### src/rtl/mul_pkg.sv
// Shared types and defaults for the multiplier operand sequencer.
package mul_pkg;

    localparam int DEFAULT_DEPTH = 4;
    localparam int DEFAULT_W     = 8;

    typedef enum logic [1:0] {
        S_IDLE  = 2'd0,
        S_START = 2'd1,
        S_WAIT  = 2'd2,
        S_OUT   = 2'd3
    } state_t;

endpackage

### src/rtl/operand_fifo.sv
// Circular operand-pair buffer with occupancy count; push is refused when full,
// pop is ignored when empty.
module operand_fifo #(
    parameter int DEPTH = 4,
    parameter int WIDTH = 16
) (
    input  logic                     clk,
    input  logic                     rst,
    input  logic                     i_push,
    input  logic                     i_pop,
    input  logic [WIDTH-1:0]         i_data,
    output logic [WIDTH-1:0]         o_data,
    output logic [$clog2(DEPTH):0]   o_count,
    output logic                     o_full,
    output logic                     o_empty
);

    localparam int AW = $clog2(DEPTH);
    localparam int CW = AW + 1;

    logic [WIDTH-1:0] r_mem [DEPTH];
    logic [AW-1:0]    r_wr_ptr;
    logic [AW-1:0]    r_rd_ptr;
    logic [CW-1:0]    r_count;
    logic             w_do_push;
    logic             w_do_pop;

    assign o_full    = (r_count == CW'(DEPTH));
    assign o_empty   = (r_count == '0);
    assign o_count   = r_count;
    assign o_data    = r_mem[r_rd_ptr];
    assign w_do_push = i_push && !o_full;
    assign w_do_pop  = i_pop && !o_empty;

    always_ff @(posedge clk) begin
        if (w_do_push) begin
            r_mem[r_wr_ptr] <= i_data;
        end
    end

    // Pointers are exactly AW bits wide, so DEPTH being a power of two gives the wrap.
    always_ff @(posedge clk or posedge rst) begin
        if (rst) begin
            r_wr_ptr <= '0;
            r_rd_ptr <= '0;
            r_count  <= '0;
        end else begin
            if (w_do_push) begin
                r_wr_ptr <= r_wr_ptr + AW'(1);
            end
            if (w_do_pop) begin
                r_rd_ptr <= r_rd_ptr + AW'(1);
            end
            case ({w_do_push, w_do_pop})
                2'b10:   r_count <= r_count + CW'(1);
                2'b01:   r_count <= r_count - CW'(1);
                default: r_count <= r_count;
            endcase
        end
    end

endmodule

### src/rtl/mul_operand_sequencer.sv
// Buffers operand pairs and feeds them one at a time to a sequential multiplier,
// bypassing the multiplier when either operand is zero.
module mul_operand_sequencer
    import mul_pkg::*;
#(
    parameter int DEPTH = DEFAULT_DEPTH,
    parameter int W     = DEFAULT_W
) (
    input  logic                     clk,
    input  logic                     rst,
    input  logic                     in_valid,
    output logic                     in_ready,
    input  logic [W-1:0]             in_a,
    input  logic [W-1:0]             in_b,
    output logic [W-1:0]             mul_a,
    output logic [W-1:0]             mul_b,
    output logic                     mul_start,
    input  logic                     mul_done,
    input  logic [2*W-1:0]           mul_product,
    output logic                     out_valid,
    input  logic                     out_ready,
    output logic [2*W-1:0]           out_product,
    output logic [$clog2(DEPTH):0]   fifo_count,
    output logic [7:0]               op_count,
    output state_t                   dbg_state
);

    // Handshakes: a transfer happens on a rising edge where valid && ready are both
    // high; valid never waits for ready, and the payload is held while valid is high.
    state_t                 r_state;
    state_t                 w_next;
    logic                   r_live;
    logic                   r_wait_armed;
    logic [W-1:0]           r_mul_a;
    logic [W-1:0]           r_mul_b;
    logic [2*W-1:0]         r_out_product;
    logic [7:0]             r_op_count;
    logic [2*W-1:0]         w_head;
    logic [W-1:0]           w_head_a;
    logic [W-1:0]           w_head_b;
    logic                   w_head_zero;
    logic                   w_full;
    logic                   w_empty;
    logic                   w_push;
    logic                   w_pop;
    logic [$clog2(DEPTH):0] w_count;

    operand_fifo #(
        .DEPTH (DEPTH),
        .WIDTH (2*W)
    ) u_fifo (
        .clk     (clk),
        .rst     (rst),
        .i_push  (w_push),
        .i_pop   (w_pop),
        .i_data  ({in_a, in_b}),
        .o_data  (w_head),
        .o_count (w_count),
        .o_full  (w_full),
        .o_empty (w_empty)
    );

    assign w_head_a    = w_head[2*W-1:W];
    assign w_head_b    = w_head[W-1:0];
    assign w_head_zero = (w_head_a == '0) || (w_head_b == '0);
    // r_live keeps in_ready low through reset and for the release cycle itself.
    assign in_ready    = r_live && !w_full;
    assign w_push      = in_valid && in_ready;
    assign w_pop       = (r_state == S_IDLE) && !w_empty;

    assign mul_a       = r_mul_a;
    assign mul_b       = r_mul_b;
    assign out_product = r_out_product;
    assign op_count    = r_op_count;
    assign fifo_count  = w_count;
    assign dbg_state   = r_state;

    always_ff @(posedge clk or posedge rst) begin
        if (rst) begin
            r_state <= S_IDLE;
        end else begin
            r_state <= w_next;
        end
    end

    always_comb begin
        w_next    = r_state;
        mul_start = 1'b0;
        out_valid = 1'b0;
        case (r_state)
            S_IDLE: begin
                if (!w_empty) begin
                    w_next = w_head_zero ? S_OUT : S_START;
                end
            end
            S_START: begin
                mul_start = 1'b1;
                w_next    = S_WAIT;
            end
            S_WAIT: begin
                if (r_wait_armed && mul_done) begin
                    w_next = S_OUT;
                end
            end
            S_OUT: begin
                out_valid = 1'b1;
                if (out_ready) begin
                    w_next = S_IDLE;
                end
            end
            default: w_next = S_IDLE;
        endcase
    end

    // The first WAIT cycle leaves r_wait_armed low so a done left over from the
    // previous operation cannot be captured.
    always_ff @(posedge clk or posedge rst) begin
        if (rst) begin
            r_live        <= 1'b0;
            r_wait_armed  <= 1'b0;
            r_mul_a       <= '0;
            r_mul_b       <= '0;
            r_out_product <= '0;
            r_op_count    <= '0;
        end else begin
            r_live       <= 1'b1;
            r_wait_armed <= (r_state == S_WAIT);
            if (w_pop) begin
                r_mul_a <= w_head_a;
                r_mul_b <= w_head_b;
                if (w_head_zero) begin
                    r_out_product <= '0;
                end
            end
            if ((r_state == S_WAIT) && r_wait_armed && mul_done) begin
                r_out_product <= mul_product;
            end
            if ((r_state == S_OUT) && out_ready) begin
                r_op_count <= r_op_count + 8'd1;
            end
        end
    end

endmodule
### config.mk
export PLATFORM = ihp-sg13g2
export DESIGN_NAME = mul_operand_sequencer
export DESIGN_NICKNAME = d
export VERILOG_FILES = /design/src/rtl/mul_pkg.sv /design/src/rtl/operand_fifo.sv /design/src/rtl/mul_operand_sequencer.sv
export SDC_FILE = /design/constraint.sdc
export NUM_CORES = 1
export LEC_CHECK = 0
export ABC_AREA = 1
export BUFFER_PORTS_ARGS = -buffer_cell sg13g2_buf_2
export CAP_MARGIN = 20
export CORE_MARGIN = 25
export CORE_UTILIZATION = 45
export CTS_BUF_LIST = sg13g2_buf_2 sg13g2_buf_4 sg13g2_buf_8
export CTS_CLUSTER_DIAMETER = 80
export DETAILED_ROUTE_END_ITERATION = 10
export PLACE_DENSITY = 0.66
export SKIP_LAST_GASP = 1
export SYNTH_ARGS = -nofsm -noshare
export SYNTH_HDL_FRONTEND = slang
export SYNTH_SLANG_ARGS = --single-unit
### constraint.sdc
create_clock -name clk -period 2.95 [get_ports clk]
set_input_delay 0.1475 -clock clk [delete_from_list [all_inputs] [get_ports clk]]
set_output_delay 0.1475 -clock clk [all_outputs]
set_load 0.01 [all_outputs]
# --- After elaboration in Yosys (flattened, before gate mapping) ---
# Memories as Yosys holds them, arrays and structs flattened.
# Index checks and enable logic that the tools add are counted.
classes:
  reduce_logical: 21
  eq_ne: 9
  muxes: 13
  n_shift: 0
  bitwise: 0
  div: 0
  mul: 0
  magnitude_cmp: 0
  n_addsub: 5
op_table:
  columns: ["operator", "count"]
  rows:
  - ["16-bit two-way mux", 3]
  - ["8-bit zero test", 2]
  - ["1-bit logical AND", 9]
  - ["8-bit by 1-bit adder with 8-bit output (second input constant)", 1]
  - ["2-bit two-way mux", 4]
  - ["2-bit case mux with 4 select lines", 1]
  - ["2-bit equality test (second input constant)", 3]
  - ["2-bit != test (second input constant)", 3]
  - ["3-bit case mux with 2 select lines", 1]
  - ["2-bit nonzero test", 3]
  - ["2-bit by 1-bit adder with 2-bit output (second input constant)", 2]
  - ["2-bit by 1-bit equality test with 1-bit output (second input constant)", 2]
  - ["1-bit two-way mux", 4]
  - ["3-bit by 1-bit adder with 3-bit output (second input constant)", 1]
  - ["3-bit equality test (second input constant)", 1]
  - ["3-bit zero test", 1]
  - ["3-bit AND reduction", 1]
  - ["3-bit by 1-bit subtractor with 3-bit output (second input constant)", 1]
  - ["1-bit zero test", 2]
  - ["2-bit zero test", 1]
  - ["2-bit AND reduction", 1]
  - ["1-bit logical OR", 1]
word_totals:
  word_cells: 59
  ff_bits: 51
  latch_bits: 0
  n_memories: 1
  ramBits: 64
  romBits: 0
  in_bits: 37
memory_table:
  columns: ["memory", "words", "width", "read_ports", "rd_ports_with_merged_regs", "wr", "line", "text"]
  rows:
  - ["u_fifo.r_mem", 4, 16, 1, 0, 1, "operand_fifo.sv:21", "logic [WIDTH-1:0] r_mem [DEPTH];"]

# --- Logic depth before layout (Yosys ltp) ---
# Gate-level depths: netlist of the first run.
depth:
  word_depth: 7
  ltp_mapped: 14
  mapped_depth_nobuf: 11

# --- By module ---
# From an unflattened synthesis of the first run, not the netlist that was laid out.
unflattened:
  hier_cells: 563
  hier_area_um2: 9566.7
modules_own_cells:
  columns: ["mod", "cells_each", "seq_area_each_um2", "n_inst", "area_each_um2"]
  rows:
  - ["operand_fifo", 365, 3478.2, 1, 5999.6]
  - ["mul_operand_sequencer", 198, 2155.5, 1, 3567.0]

# --- Worst setup path after synthesis of the first run ---
# Ideal clock, no wire load.
synth_path:
  path_type: "register to register"
  start: "register u_fifo.r_rd_ptr[0]"
  end: "register r_out_product[0] (netlist: out_product[0])"
  slack_ns: 1.815
  setup_time_ns: 0.119
  required_ns: 2.831
  period_less_slack_ns: 1.135
  arrival_time_ns: 1.015
  stages_incl_launch_ff: 15
  n_path_buf: 3
  path_cell_list: "dfrbpq_1 buf_16 inv_16 buf_16 nand2_2 nand3_1 nand2_2 nand2_2 nor2_2 nand2_2 nand2_2 nand2_2 buf_8 nand3_1 nand2_1"
synth_via:
  elab_chain_cells: 5
synth_lines:
  columns: ["element", "line", "text"]
  rows:
  - ["from (decl)", "operand_fifo.sv:23", "logic [AW-1:0] r_rd_ptr;"]
  - ["from (signal assigned)", "operand_fifo.sv:52", "r_rd_ptr <= r_rd_ptr + AW'(1);"]
  - ["memory 4 x 16 bit *", null, null]
  - ["8-bit zero test", "mul_operand_sequencer.sv:65", "assign w_head_zero = (w_head_a == '0) || (w_head_b == '0);"]
  - ["1-bit logical OR *", "mul_operand_sequencer.sv:65", null]
  - ["2-bit nonzero test (no source line) *", null, null]
  - ["2-bit AND reduction (no source line) *", null, null]
  - ["to (signal assigned)", "mul_operand_sequencer.sv:136", "r_out_product <= mul_product;"]
  - ["to (decl)", "mul_operand_sequencer.sv:36", "logic [2*W-1:0] r_out_product;"]
# Mark *: on every way between the ends. The rest lies on a longest branch, timed or not.
# A chain may end at the register's enable or synchronous reset.

# --- Final worst setup path of the first run ---
layout_path:
  start: "register u_fifo.r_rd_ptr[0]"
  end: "register r_out_product[3] (netlist: out_product[3])"
# Same word-level chain as after synthesis.

==> results of run 1 <==
## worst min-delay path, cell delays in order
cell and delay [ns]:
buf_2 0.06, nand2_1 0.04, nand2_1 0.04
## state kept, by name, summed over array words and instances, names as in the netlist, 3 cells and up
register,cells
op_count,8
out_product,16
mul_a,8
u_fifo.o_count,3
mul_b,8
u_fifo.r_mem,64
## final cells by class
type	instances	share of cell area
Clock buffer	49	0.0955
Clock inverter	13	0.00585
Inverter	31	0.0180
Multi-Input combinational cell	390	0.282
Sequential cell	115	0.466
Tie cell	65	0.0390
Timing Repair Buffer	134	0.0945
## Yosys cell counts, types with 2 or more instances
cell      number
nand3_1       49
xor2_1         4
xnor2_1        9
inv_1         27
nor2b_2        3
nand2_2       47
nor2_2         6
buf_8          7
buf_2         12
buf_1          4
o21ai_1       67
nor2_1        24
nor2b_1        4
nand2b_1       3
buf_16         4
dfrbpq_1     115
buf_4          2
nand2_1      152
a21oi_1       18
## through the flow
step,instances,util,hold WS [ns]
2_1_floorplan,630,-,0.250
3_3_place_gp,733,0.514,0.277
3_5_place_dp,733,0.514,0.281
4_1_cts,795,0.572,0.0000352
5_1_grt,797,0.574,0.00362
6_report,797,0.574,0.0255
## power groups by stage
stage	sequential [mW]	clock (mW)	combinational, mW
after floorplan	3.36	0	1.22
after global placement	3.39	0	1.57
after detailed placement	3.41	0	1.60
after CTS	3.40	1.79	1.61
after global routing	3.46	1.88	1.79
final	3.39	1.78	1.59
## layer usage
layer / share of wire / global-route usage / up-vias / wire length (µm)
Metal5: 0 / 0 / - / 0
Metal4: 0.020 / 0 / 0 / 375
Metal2: 0.50 / 0.149 / 1920 / 9170
Metal3: 0.48 / 0.111 / 59 / 8910
Metal1: - / - / 2305 / -
## worst paths after layout
path / to / cells past startpoint
min: out_product[11]$_DFFE_PP0P_ / 3
max: out_product[3]$_DFFE_PP0P_ / 14
min in group asynchronous: mul_a[6]$_DFFE_PP0P_ / 2
min reg2reg: op_count[7]$_DFFE_PP0P_ / 1
max in group asynchronous: out_product[9]$_DFFE_PP0P_ / 5
max reg2reg: out_product[3]$_DFFE_PP0P_ / 14
## logic make-up after synthesis
logic type      after synthesis
xor+xnor                     13
compound gates               88
other cells                   1
simple gates                289
flops                       115
buf+inv                      60
## timing repair
item                                   4_1_cts  5_1_grt
endpoints found under the hold margin        0        2
setup buffers                                0        0
setup endpoints to repair                    0        0
hold buffers                                 0        2
==> results.json, run 1 <==
{
  "outcome": "finished with violations",
  "violations": "max-fanout violations",
  "wl_per_cell_um": 23.2,
  "p_leak_nw": 642,
  "setup_viol": 0,
  "clockBufferDepth": 3,
  "setup.worst_path.end_class": "register",
  "synth_top_area_share": 0.576,
  "drive_above_1_share": 0.243,
  "netlist_area_mm2": 0.00978,
  "dieArea_mm2": 0.0390,
  "slowest_stage": "dfrbpq_1",
  "initial_core_util": 0.464,
  "required_ns": 3.13,
  "io_buffers": 84,
  "synth_seq_cells": 115,
  "clock_latency_ns": 0.29,
  "layout_min_cycle_time_ns": 1.70,
  "netlist_instances": 566,
  "r2r_slack_ns": 1.25,
  "p_switching_mw": 1.79,
  "crit_path_start_kind": "register",
  "multiInputGateArea_mm2": 0.00341,
  "track_usage": 0.0640,
  "nets": 823,
  "pwr-share-seq": 0.501,
  "p_int_mw": 4.97,
  "fillers": 1129,
  "die_w_um": 197,
  "rsz0062_at_grt": "no",
  "grt_pass1_vias": 4386,
  "synthTopCellsByArea": "dfrbpq_1 58%, nand2_1 11%, o21ai_1 6.2%",
  "fin_total_pwr_mw": 6.76,
  "tightest_slew_ns": 0.284,
  "nWellTaps": 0,
  "critical_path_class": "register to register",
  "synth-seq-area-share": 0.576,
  "synth_compound_area_frac": 0.0829,
  "drtAntennaViolNets": 0,
  "crit_top_cell": "nand2_2",
  "vdd_ir_drop_max_v": 0.00892,
  "crit_buf_inv": 4,
  "synthFlopType": "dfrbpq_1",
  "synth.distinct_cells": 28,
  "cts_tree": "built",
  "synth_xor_area_frac": 0.0193,
  "dr.first_iter.drc_count": 212,
  "finalSetupTns_ns": 0,
  "drv_fanout": 1,
  "drv_slew": 0,
  "r2r_start": "u_fifo.r_rd_ptr[0]$_DFFE_PP0P_",
  "clock_sinks": 115,
  "cts_buffers": 49,
  "dp_slack_ns": 1.26,
  "worstHoldPathType": "input port to register",
  "clkPwrFrac": 0.263,
  "io_pins": 85,
  "hpwl_mm": 14.3,
  "synth-simple-area-share": 0.246,
  "yosysTopAreaCell": "dfrbpq_1",
  "layout_commonest_cell": "nand2_1",
  "post_dp_cell_area_mm2": 0.0108,
  "mostFrequentLayoutCells": "152 x nand2_1, 115 x dfrbpq_1, 84 x buf_2, 67 x o21ai_1, 65 x tiehi",
  "synth_mux_area_frac": 0,
  "relSlewSlack": 0.887,
  "grt_pass1_wl_mm": 28.8,
  "root_buffer": "buf_8",
  "drtPass1Iterations": 4,
  "core-area_mm2": 0.0211,
  "yosysWarnings": 1,
  "diodes": 0,
  "fp-row-count": 38,
  "final_cell_area_mm2": 0.0121,
  "comb_power_share": 0.236,
  "die_h_um": 197,
  "critical_path.max_stage_delay_ns": 0.35,
  "switching_share": 0.265,
  "max_freq_mhz": 589,
  "path_clk_slew_ns": 0.02,
  "crit_fanout": 8,
  "h-tree-depth": 5,
  "gp_congestion": 0.571,
  "grt_max_degree": 17,
  "startpoint": "u_fifo.r_rd_ptr[0]$_DFFE_PP0P_",
  "p_per_area_mw_per_mm2": 558,
  "min_from": "mul_product[11]",
  "globalRoute.totalOverflow": 0,
  "clock_skew_ns": 0.00627,
  "syn_to_final_growth_pct": 23.7,
  "path_delay_family": "simple AND/OR/NAND/NOR gates",
  "drc": 0,
  "ctsResizeCount": 0,
  "synth_comb_area_leader": "simple AND/OR/NAND/NOR gates",
  "critical_path_arrival_ns": 1.87,
  "seq_area_mm2": 0.00563,
  "drv_cap": 0,
  "layout_setup_ws_ns": 1.25,
  "avgSynthCellArea_um2": 17.3,
  "drt-total-wl_mm": 18.5,
  "path_cells": "inv_16, buf_1, buf_1, nand2_1, nand3_1, nand2_2, nand2_2, nor2_2, nand2_2, nand2_2, nand2_2, buf_1, nand3_1, nand2_1",
  "antenna_found_initial": 0,
  "fin_crit_sh": 0.575,
  "vias_per_cell": 5.38,
  "vias": 4284,
  "hold_violations": 0
}
Note: power is estimated with default switching activity, not from simulation.
==> run 2: changes to the inputs <==
==> constraint.sdc (replaced) <==
create_clock -name clk -period 1.6 [get_ports clk]
set_input_delay 0.08 -clock clk [delete_from_list [all_inputs] [get_ports clk]]
set_output_delay 0.08 -clock clk [all_outputs]
set_load 0.01 [all_outputs]
==> run 2 against run 1 <==
  * Clock power rose by 85%
  * Setup slack got worse by 1.1 ns
  * Critical path depth fell by 2
  * The run still ends with max-fanout violations unresolved
==> results.json, run 2 (synthesis results as in run 1) <==
{
  "outcome": "finished with violations",
  "violations": "max-fanout violations",
  "worstHoldPathType": "input port to register",
  "relSlewSlack": 0.898,
  "dieArea_mm2": 0.0390,
  "grt_max_degree": 17,
  "crit_path_start_kind": "register",
  "drc": 0,
  "grt_pass1_vias": 4533,
  "setup_viol": 0,
  "slowest_stage": "dfrbpq_1",
  "drive_above_1_share": 0.243,
  "drv_fanout": 1,
  "fp-row-count": 38,
  "core-area_mm2": 0.0211,
  "layout_min_cycle_time_ns": 1.43,
  "gp_congestion": 0.577,
  "post_dp_cell_area_mm2": 0.0109,
  "root_buffer": "buf_8",
  "finalSetupTns_ns": 0,
  "postCtsSetupBuffers": 0,
  "clock_sinks": 115,
  "antenna_found_initial": 0,
  "crit_top_cell": "nand2_2",
  "crit_fanout": 8,
  "fin_total_pwr_mw": 12.6,
  "h-tree-depth": 5,
  "clock_latency_ns": 0.30,
  "final_cell_area_mm2": 0.0124,
  "die_w_um": 197,
  "mostFrequentLayoutCells": "152 x nand2_1, 114 x dfrbpq_1, 88 x buf_2, 67 x o21ai_1, 65 x tiehi",
  "nets": 844,
  "syn_to_final_growth_pct": 26.7,
  "globalRoute.totalOverflow": 0,
  "wl_per_cell_um": 23.5,
  "setup.worst_path.end_class": "register",
  "largest_reg_flops": 64,
  "diodes": 0,
  "io_pins": 85,
  "tightest_slew_ns": 0.255,
  "initial_core_util": 0.464,
  "vias": 4388,
  "fin_crit_sh": 0.895,
  "critical_path_class": "register to register",
  "path_cells": "inv_8, buf_1, nand3_1, nand2_1, nand2_2, nor2_2, nand2_2, nand2_2, nand2_2, buf_1, nand3_1, nand2_1",
  "top_register": "u_fifo.r_mem",
  "hpwl_mm": 14.5,
  "die_h_um": 197,
  "critical_path_arrival_ns": 1.61,
  "path_delay_family": "simple AND/OR/NAND/NOR gates",
  "p_per_area_mw_per_mm2": 1010,
  "clock_skew_ns": 0.00877,
  "grt_pass1_wl_mm": 30.1,
  "vdd_ir_drop_max_v": 0.0102,
  "vias_per_cell": 5.36,
  "dr.first_iter.drc_count": 196,
  "nWellTaps": 0,
  "drtAntennaViolNets": 0,
  "crit_buf_inv": 3,
  "rsz0062_at_grt": "no",
  "required_ns": 1.78,
  "path_clk_slew_ns": 0.03,
  "cts_buffers": 49,
  "track_usage": 0.0668,
  "drv_cap": 0,
  "cts_tree": "built",
  "drv_slew": 0,
  "max_freq_mhz": 698,
  "clockBufferDepth": 3,
  "drt-total-wl_mm": 19.3,
  "hold_violations": 0,
  "io_buffers": 84,
  "drtPass1Iterations": 6,
  "p_leak_nw": 629,
  "critical_path.max_stage_delay_ns": 0.29,
  "layout_commonest_cell": "nand2_1",
  "fillers": 1118
}
-- run 2: cell count changes in the layout (fill, tap and decap cells not counted), sizes merged --
cell,delta
buf,+7
dlygate4sd3,+14
-- run 2: layer usage --
metal,part of all wire,routed length (µm),global-route usage,up-vias
Metal1,-,-,-,2351
Metal2,0.51,9750,0.158,1970
Metal3,0.48,9190,0.113,65
Metal4,0.016,302,0,2
Metal5,0.00021,4,0,-
-- run 2: path summary, 6_finish.rpt --
kind	from	to	slack [ns]	cells past startpoint
worst max-delay path	u_fifo.r_rd_ptr[1]$_DFFE_PP0P_	out_product[5]$_DFFE_PP0P_	0.17	12
worst min-delay path	in_b[1]	u_fifo.r_mem[2][1]$_DFFE_PP_	0.02	3
worst max register to register	u_fifo.r_rd_ptr[1]$_DFFE_PP0P_	out_product[5]$_DFFE_PP0P_	0.17	12
worst min register to register	op_count[7]$_DFFE_PP0P_	op_count[7]$_DFFE_PP0P_	0.28	1
max in group asynchronous	rst	out_product[6]$_DFFE_PP0P_	1.01	4
min in group asynchronous	rst	mul_a[6]$_DFFE_PP0P_	0.12	2
-- run 2: cell type report --
cell class              instances  area, µm²  share of cell area
clock inverters                13       70.8             0.00571
repair buffers                155       1430               0.115
flip-flops and latches        115       5640               0.455
tie cells                      65        472              0.0381
clock buffers                  49       1160              0.0933
multi-input cells             390       3410               0.275
inverters                      31        218              0.0176
-- run 2: stage by stage --
stage	instances	worst slack (ns)	utilization	hold slack, ns
3_5_place_dp	740	0.0947	0.517	0.253
5_1_grt	818	0.00192	0.587	0.0204
4_1_cts	818	0.0823	0.587	0.00564
3_3_place_gp	740	0.153	0.517	0.251
2_1_floorplan	630	0.420	-	0.183
6_report	818	0.168	0.587	0.0222
-- run 2: worst register-to-register path, stage delays in order, from the launching register on --
cell	delay, ns
dfrbpq_1	0.29
inv_8	0.07
buf_1	0.18
nand3_1	0.13
nand2_1	0.09
nand2_2	0.08
nor2_2	0.07
nand2_2	0.05
nand2_2	0.04
nand2_2	0.05
buf_1	0.15
nand3_1	0.07
nand2_1	0.05
-- run 2: what timing repair did --
action	4_1_cts	5_1_grt
gates resized for setup	0	1
hold endpoints to repair	16	0
setup endpoints to repair	0	15
hold buffers	16	0
-- run 2: report_power, final --
part / total [mW] / internal [mW] / switching, mW
Clock: 3.30 / 2.26 / 1.04
Combinational: 3.00 / 1.25 / 1.75
Sequential: 6.27 / 5.69 / 0.579
==> run 3: changes to the inputs <==
--- a/config.mk
+++ b/config.mk
@@ -14,7 +14,9 @@
 export CTS_CLUSTER_DIAMETER = 80
 export DETAILED_ROUTE_END_ITERATION = 10
 export PLACE_DENSITY = 0.66
+export SETUP_SLACK_MARGIN = 0.02
 export SKIP_LAST_GASP = 1
 export SYNTH_ARGS = -nofsm -noshare
 export SYNTH_HDL_FRONTEND = slang
+export SYNTH_HIERARCHICAL = 1
 export SYNTH_SLANG_ARGS = --single-unit
==> run 3 against run 2 <==
  * The flow still finishes with violations (max-fanout violations)
  * Register-to-register slack lost 0.02 ns
  * Via count grew 2.6%
  * Worst hold slack gained 0.0018 ns
  * Power shrank 0.17%
==> results.json, run 3 <==
{
  "violations": "max-fanout violations",
  "hold_ws_ns": 0.0240,
  "path_cells": "buf_2, buf_4, buf_1, a21oi_1, a22oi_1, nor2_1, and2_1, nand2_1, nand2_1, nand2_2, buf_1, nand3_1, nand2_1",
  "hold_path_depth": 3,
  "drv_fanout": 1,
  "wl_metal4_um": 299,
  "cts_buffers": 49,
  "wl_per_cell_um": 24.3,
  "holdPathEnd": "u_fifo/r_mem[0][0]$_DFFE_PP_",
  "relSlewSlack": 0.872,
  "layout_commonest_cell": "nand2_1",
  "outcome": "finished with violations",
  "synthTopCellsByArea": "dfrbpq_1 59%, nand2_1 10%, o21ai_1 6.4%",
  "slowest_stage": "dfrbpq_1",
  "drtAntennaViolNets": 0,
  "fin_crit_sh": 0.905,
  "dieArea_mm2": 0.0383,
  "globalRoute.totalOverflow": 0,
  "diodes": 0,
  "fin_util": 0.598,
  "metal2Wirelength_mm": 10.4,
  "synth-seq-area-share": 0.589,
  "p_switching_mw": 3.33,
  "fp-row-count": 38,
  "clkPwrFrac": 0.262,
  "gp_congestion": 0.544,
  "required_ns": 1.77,
  "critical_path.max_stage_delay_ns": 0.18,
  "p_int_mw": 9.21,
  "io_buffers": 84,
  "netlist_instances": 563,
  "reg2reg_to": "out_product[6]$_DFFE_PP0P_",
  "synth_top_area_share": 0.589,
  "path_clk_slew_ns": 0.02,
  "nWellTaps": 0,
  "netlist_area_mm2": 0.00957,
  "die_h_um": 196,
  "drv_cap": 0,
  "track_usage": 0.0706,
  "worstHoldPathType": "input port to register",
  "fin_total_pwr_mw": 12.5,
  "synthFlopType": "dfrbpq_1",
  "startpoint": "u_fifo/r_rd_ptr[1]$_DFFE_PP0P_",
  "layout_min_cycle_time_ns": 1.45,
  "avgSynthCellArea_um2": 17.0,
  "critical_path_class": "register to register",
  "p_per_area_mw_per_mm2": 1010,
  "finalNonFillerCells": 824,
  "die_w_um": 196,
  "drc": 0,
  "io_pins": 85,
  "wl_metal3_mm": 9.31,
  "grt_max_degree": 17,
  "r2r_start": "u_fifo/r_rd_ptr[1]$_DFFE_PP0P_",
  "drt-total-wl_mm": 20.0,
  "setup.worst_path.end_class": "register",
  "crit_top_cell": "nand2_1",
  "yosysMostFrequentCell": "nand2_1",
  "cts_tree": "built",
  "initial_core_util": 0.459,
  "antenna_found_initial": 0,
  "pwr-share-seq": 0.497,
  "yosysWarnings": 4,
  "clock_latency_ns": 0.30,
  "mostFrequentLayoutCells": "132 x nand2_1, 115 x dfrbpq_1, 94 x buf_2, 67 x o21ai_1, 65 x tiehi",
  "dp_cells": 741,
  "r2r_slack_ns": 0.15,
  "hpwl_mm": 15.0,
  "clock_sinks": 115,
  "rsz0062_at_grt": "no",
  "synthTopCellsByCount": "132 x nand2_1, 115 x dfrbpq_1, 67 x o21ai_1",
  "root_buffer": "buf_8",
  "min_from": "in_b[0]",
  "dp_slack_ns": -0.00235,
  "p_leak_nw": 602,
  "clock_skew_ns": 0.00583,
  "layout_setup_ws_ns": 0.151,
  "crit_fanout": 8,
  "syn_to_final_growth_pct": 30.1,
  "vdd_ir_drop_max_v": 0.0209,
  "h-tree-depth": 5,
  "setup_viol": 0,
  "switching_share": 0.266,
  "crit_path_start_kind": "register",
  "largest_reg_flops": 64,
  "top_register": "u_fifo/r_mem",
  "max_freq_mhz": 690,
  "tightest_slew_ns": 0.321,
  "comb_power_share": 0.241,
  "core-area_mm2": 0.0208,
  "yosysTopAreaCell": "dfrbpq_1",
  "drive_above_1_share": 0.223,
  "synth.distinct_cells": 23,
  "dr.first_iter.drc_count": 212,
  "grt_pass1_vias": 4769,
  "reg2regPathDepth": 13,
  "vias_per_cell": 5.46,
  "critical_path_arrival_ns": 1.62,
  "drtPass1Iterations": 4,
  "grt_pass1_wl_mm": 31.4,
  "synth_seq_cells": 115,
  "hold_violations": 0,
  "drv_slew": 0,
  "vias": 4502,
  "top_layer": "Metal4",
  "clockBufferDepth": 3,
  "nets": 850
}
## run 3: changes by cell type in the layout (fill, tap and decap cells not counted), sizes merged, moves of 4 or more
| cell | before | now |
|---|---|---|
| nand2 | 199 | 159 |
| a22oi | 1 | 18 |
| inv | 44 | 60 |
| buf | 188 | 197 |
| nand3 | 49 | 20 |
| mux2 | 0 | 4 |
| nor2b | 7 | 3 |
| a21oi | 19 | 51 |
## run 3: per-layer routing
layer   vias to the layer above  GRT usage
Metal5                        -          0
Metal1                     2373          -
Metal2                     2063      0.170
Metal3                       66      0.117
Metal4                        0   0.000912
## run 3: what timing repair did
item                                    in CTS  in global routing
endpoints found under the hold margin       17                  1
hold buffers                                17                  1
setup buffers                                2                  1
gates resized for setup                      0                  4
endpoints found under the setup margin       8                 16
pin swaps                                    1                  2
## run 3: power groups by stage
stage / Sequential [mW] / Combinational, mW / Clock [mW]
after floorplan: 6.17 / 1.84 / 0
after global placement: 6.24 / 2.87 / 0
after detailed placement: 6.26 / 2.97 / 0
after CTS: 6.25 / 3.02 / 3.31
after global routing: 6.34 / 3.41 / 3.47
final: 6.23 / 3.02 / 3.29
## run 3: worst max-delay path: cells and delay by family (launching register included)
kind | cells | cell delay (ns)
simple gates | 7 | 0.49
buf+inv | 4 | 0.49
flops | 1 | 0.18
compound gates | 2 | 0.17
## run 3: metrics by stage
stage	TNS [ns]	area (µm²)
2_1_floorplan	0	10000
3_3_place_gp	0	10900
3_5_place_dp	-0.00449	10900
4_1_cts	0	12400
5_1_grt	0	12500
6_report	0	12500
## run 3: cells by family (layout without fill, tap and decap cells)
kind of cell           after synthesis  after routing  synth area share
multiplexers                         4              4           0.00759
AND/OR/NAND/NOR                    218            218             0.183
flip-flops                         115            115             0.589
XOR/XNOR                            11             11            0.0167
AO/OA/AOI/OAI                      136            136             0.132
other                                2             65           0.00152
buffers and inverters               77            275            0.0696
## run 3: cell type report
cell class,instances,area [µm²]
Fill cell,1115,8370
Sequential cell,115,5630
Multi-Input combinational cell,369,3250
Timing Repair Buffer,166,1590
Clock buffer,49,1160
Tie cell,65,472
Inverter,47,274
Clock inverter,13,70.8
## run 3: how the worst max path moves through the flow
stage                               endpoint  cells after the start  slack [ns]
3_5_place_dp   u_fifo/r_mem[0][11]$_DFFE_PP_                     10      -0.002
3_3_place_gp   u_fifo/r_mem[0][11]$_DFFE_PP_                     10        0.05
2_1_floorplan     out_product[0]$_DFFE_PP0P_                     14        0.30
6_report          out_product[6]$_DFFE_PP0P_                     13        0.15
5_1_grt          out_product[15]$_DFFE_PP0P_                     14        0.04
4_1_cts         u_fifo/r_mem[2][4]$_DFFE_PP_                     11        0.08
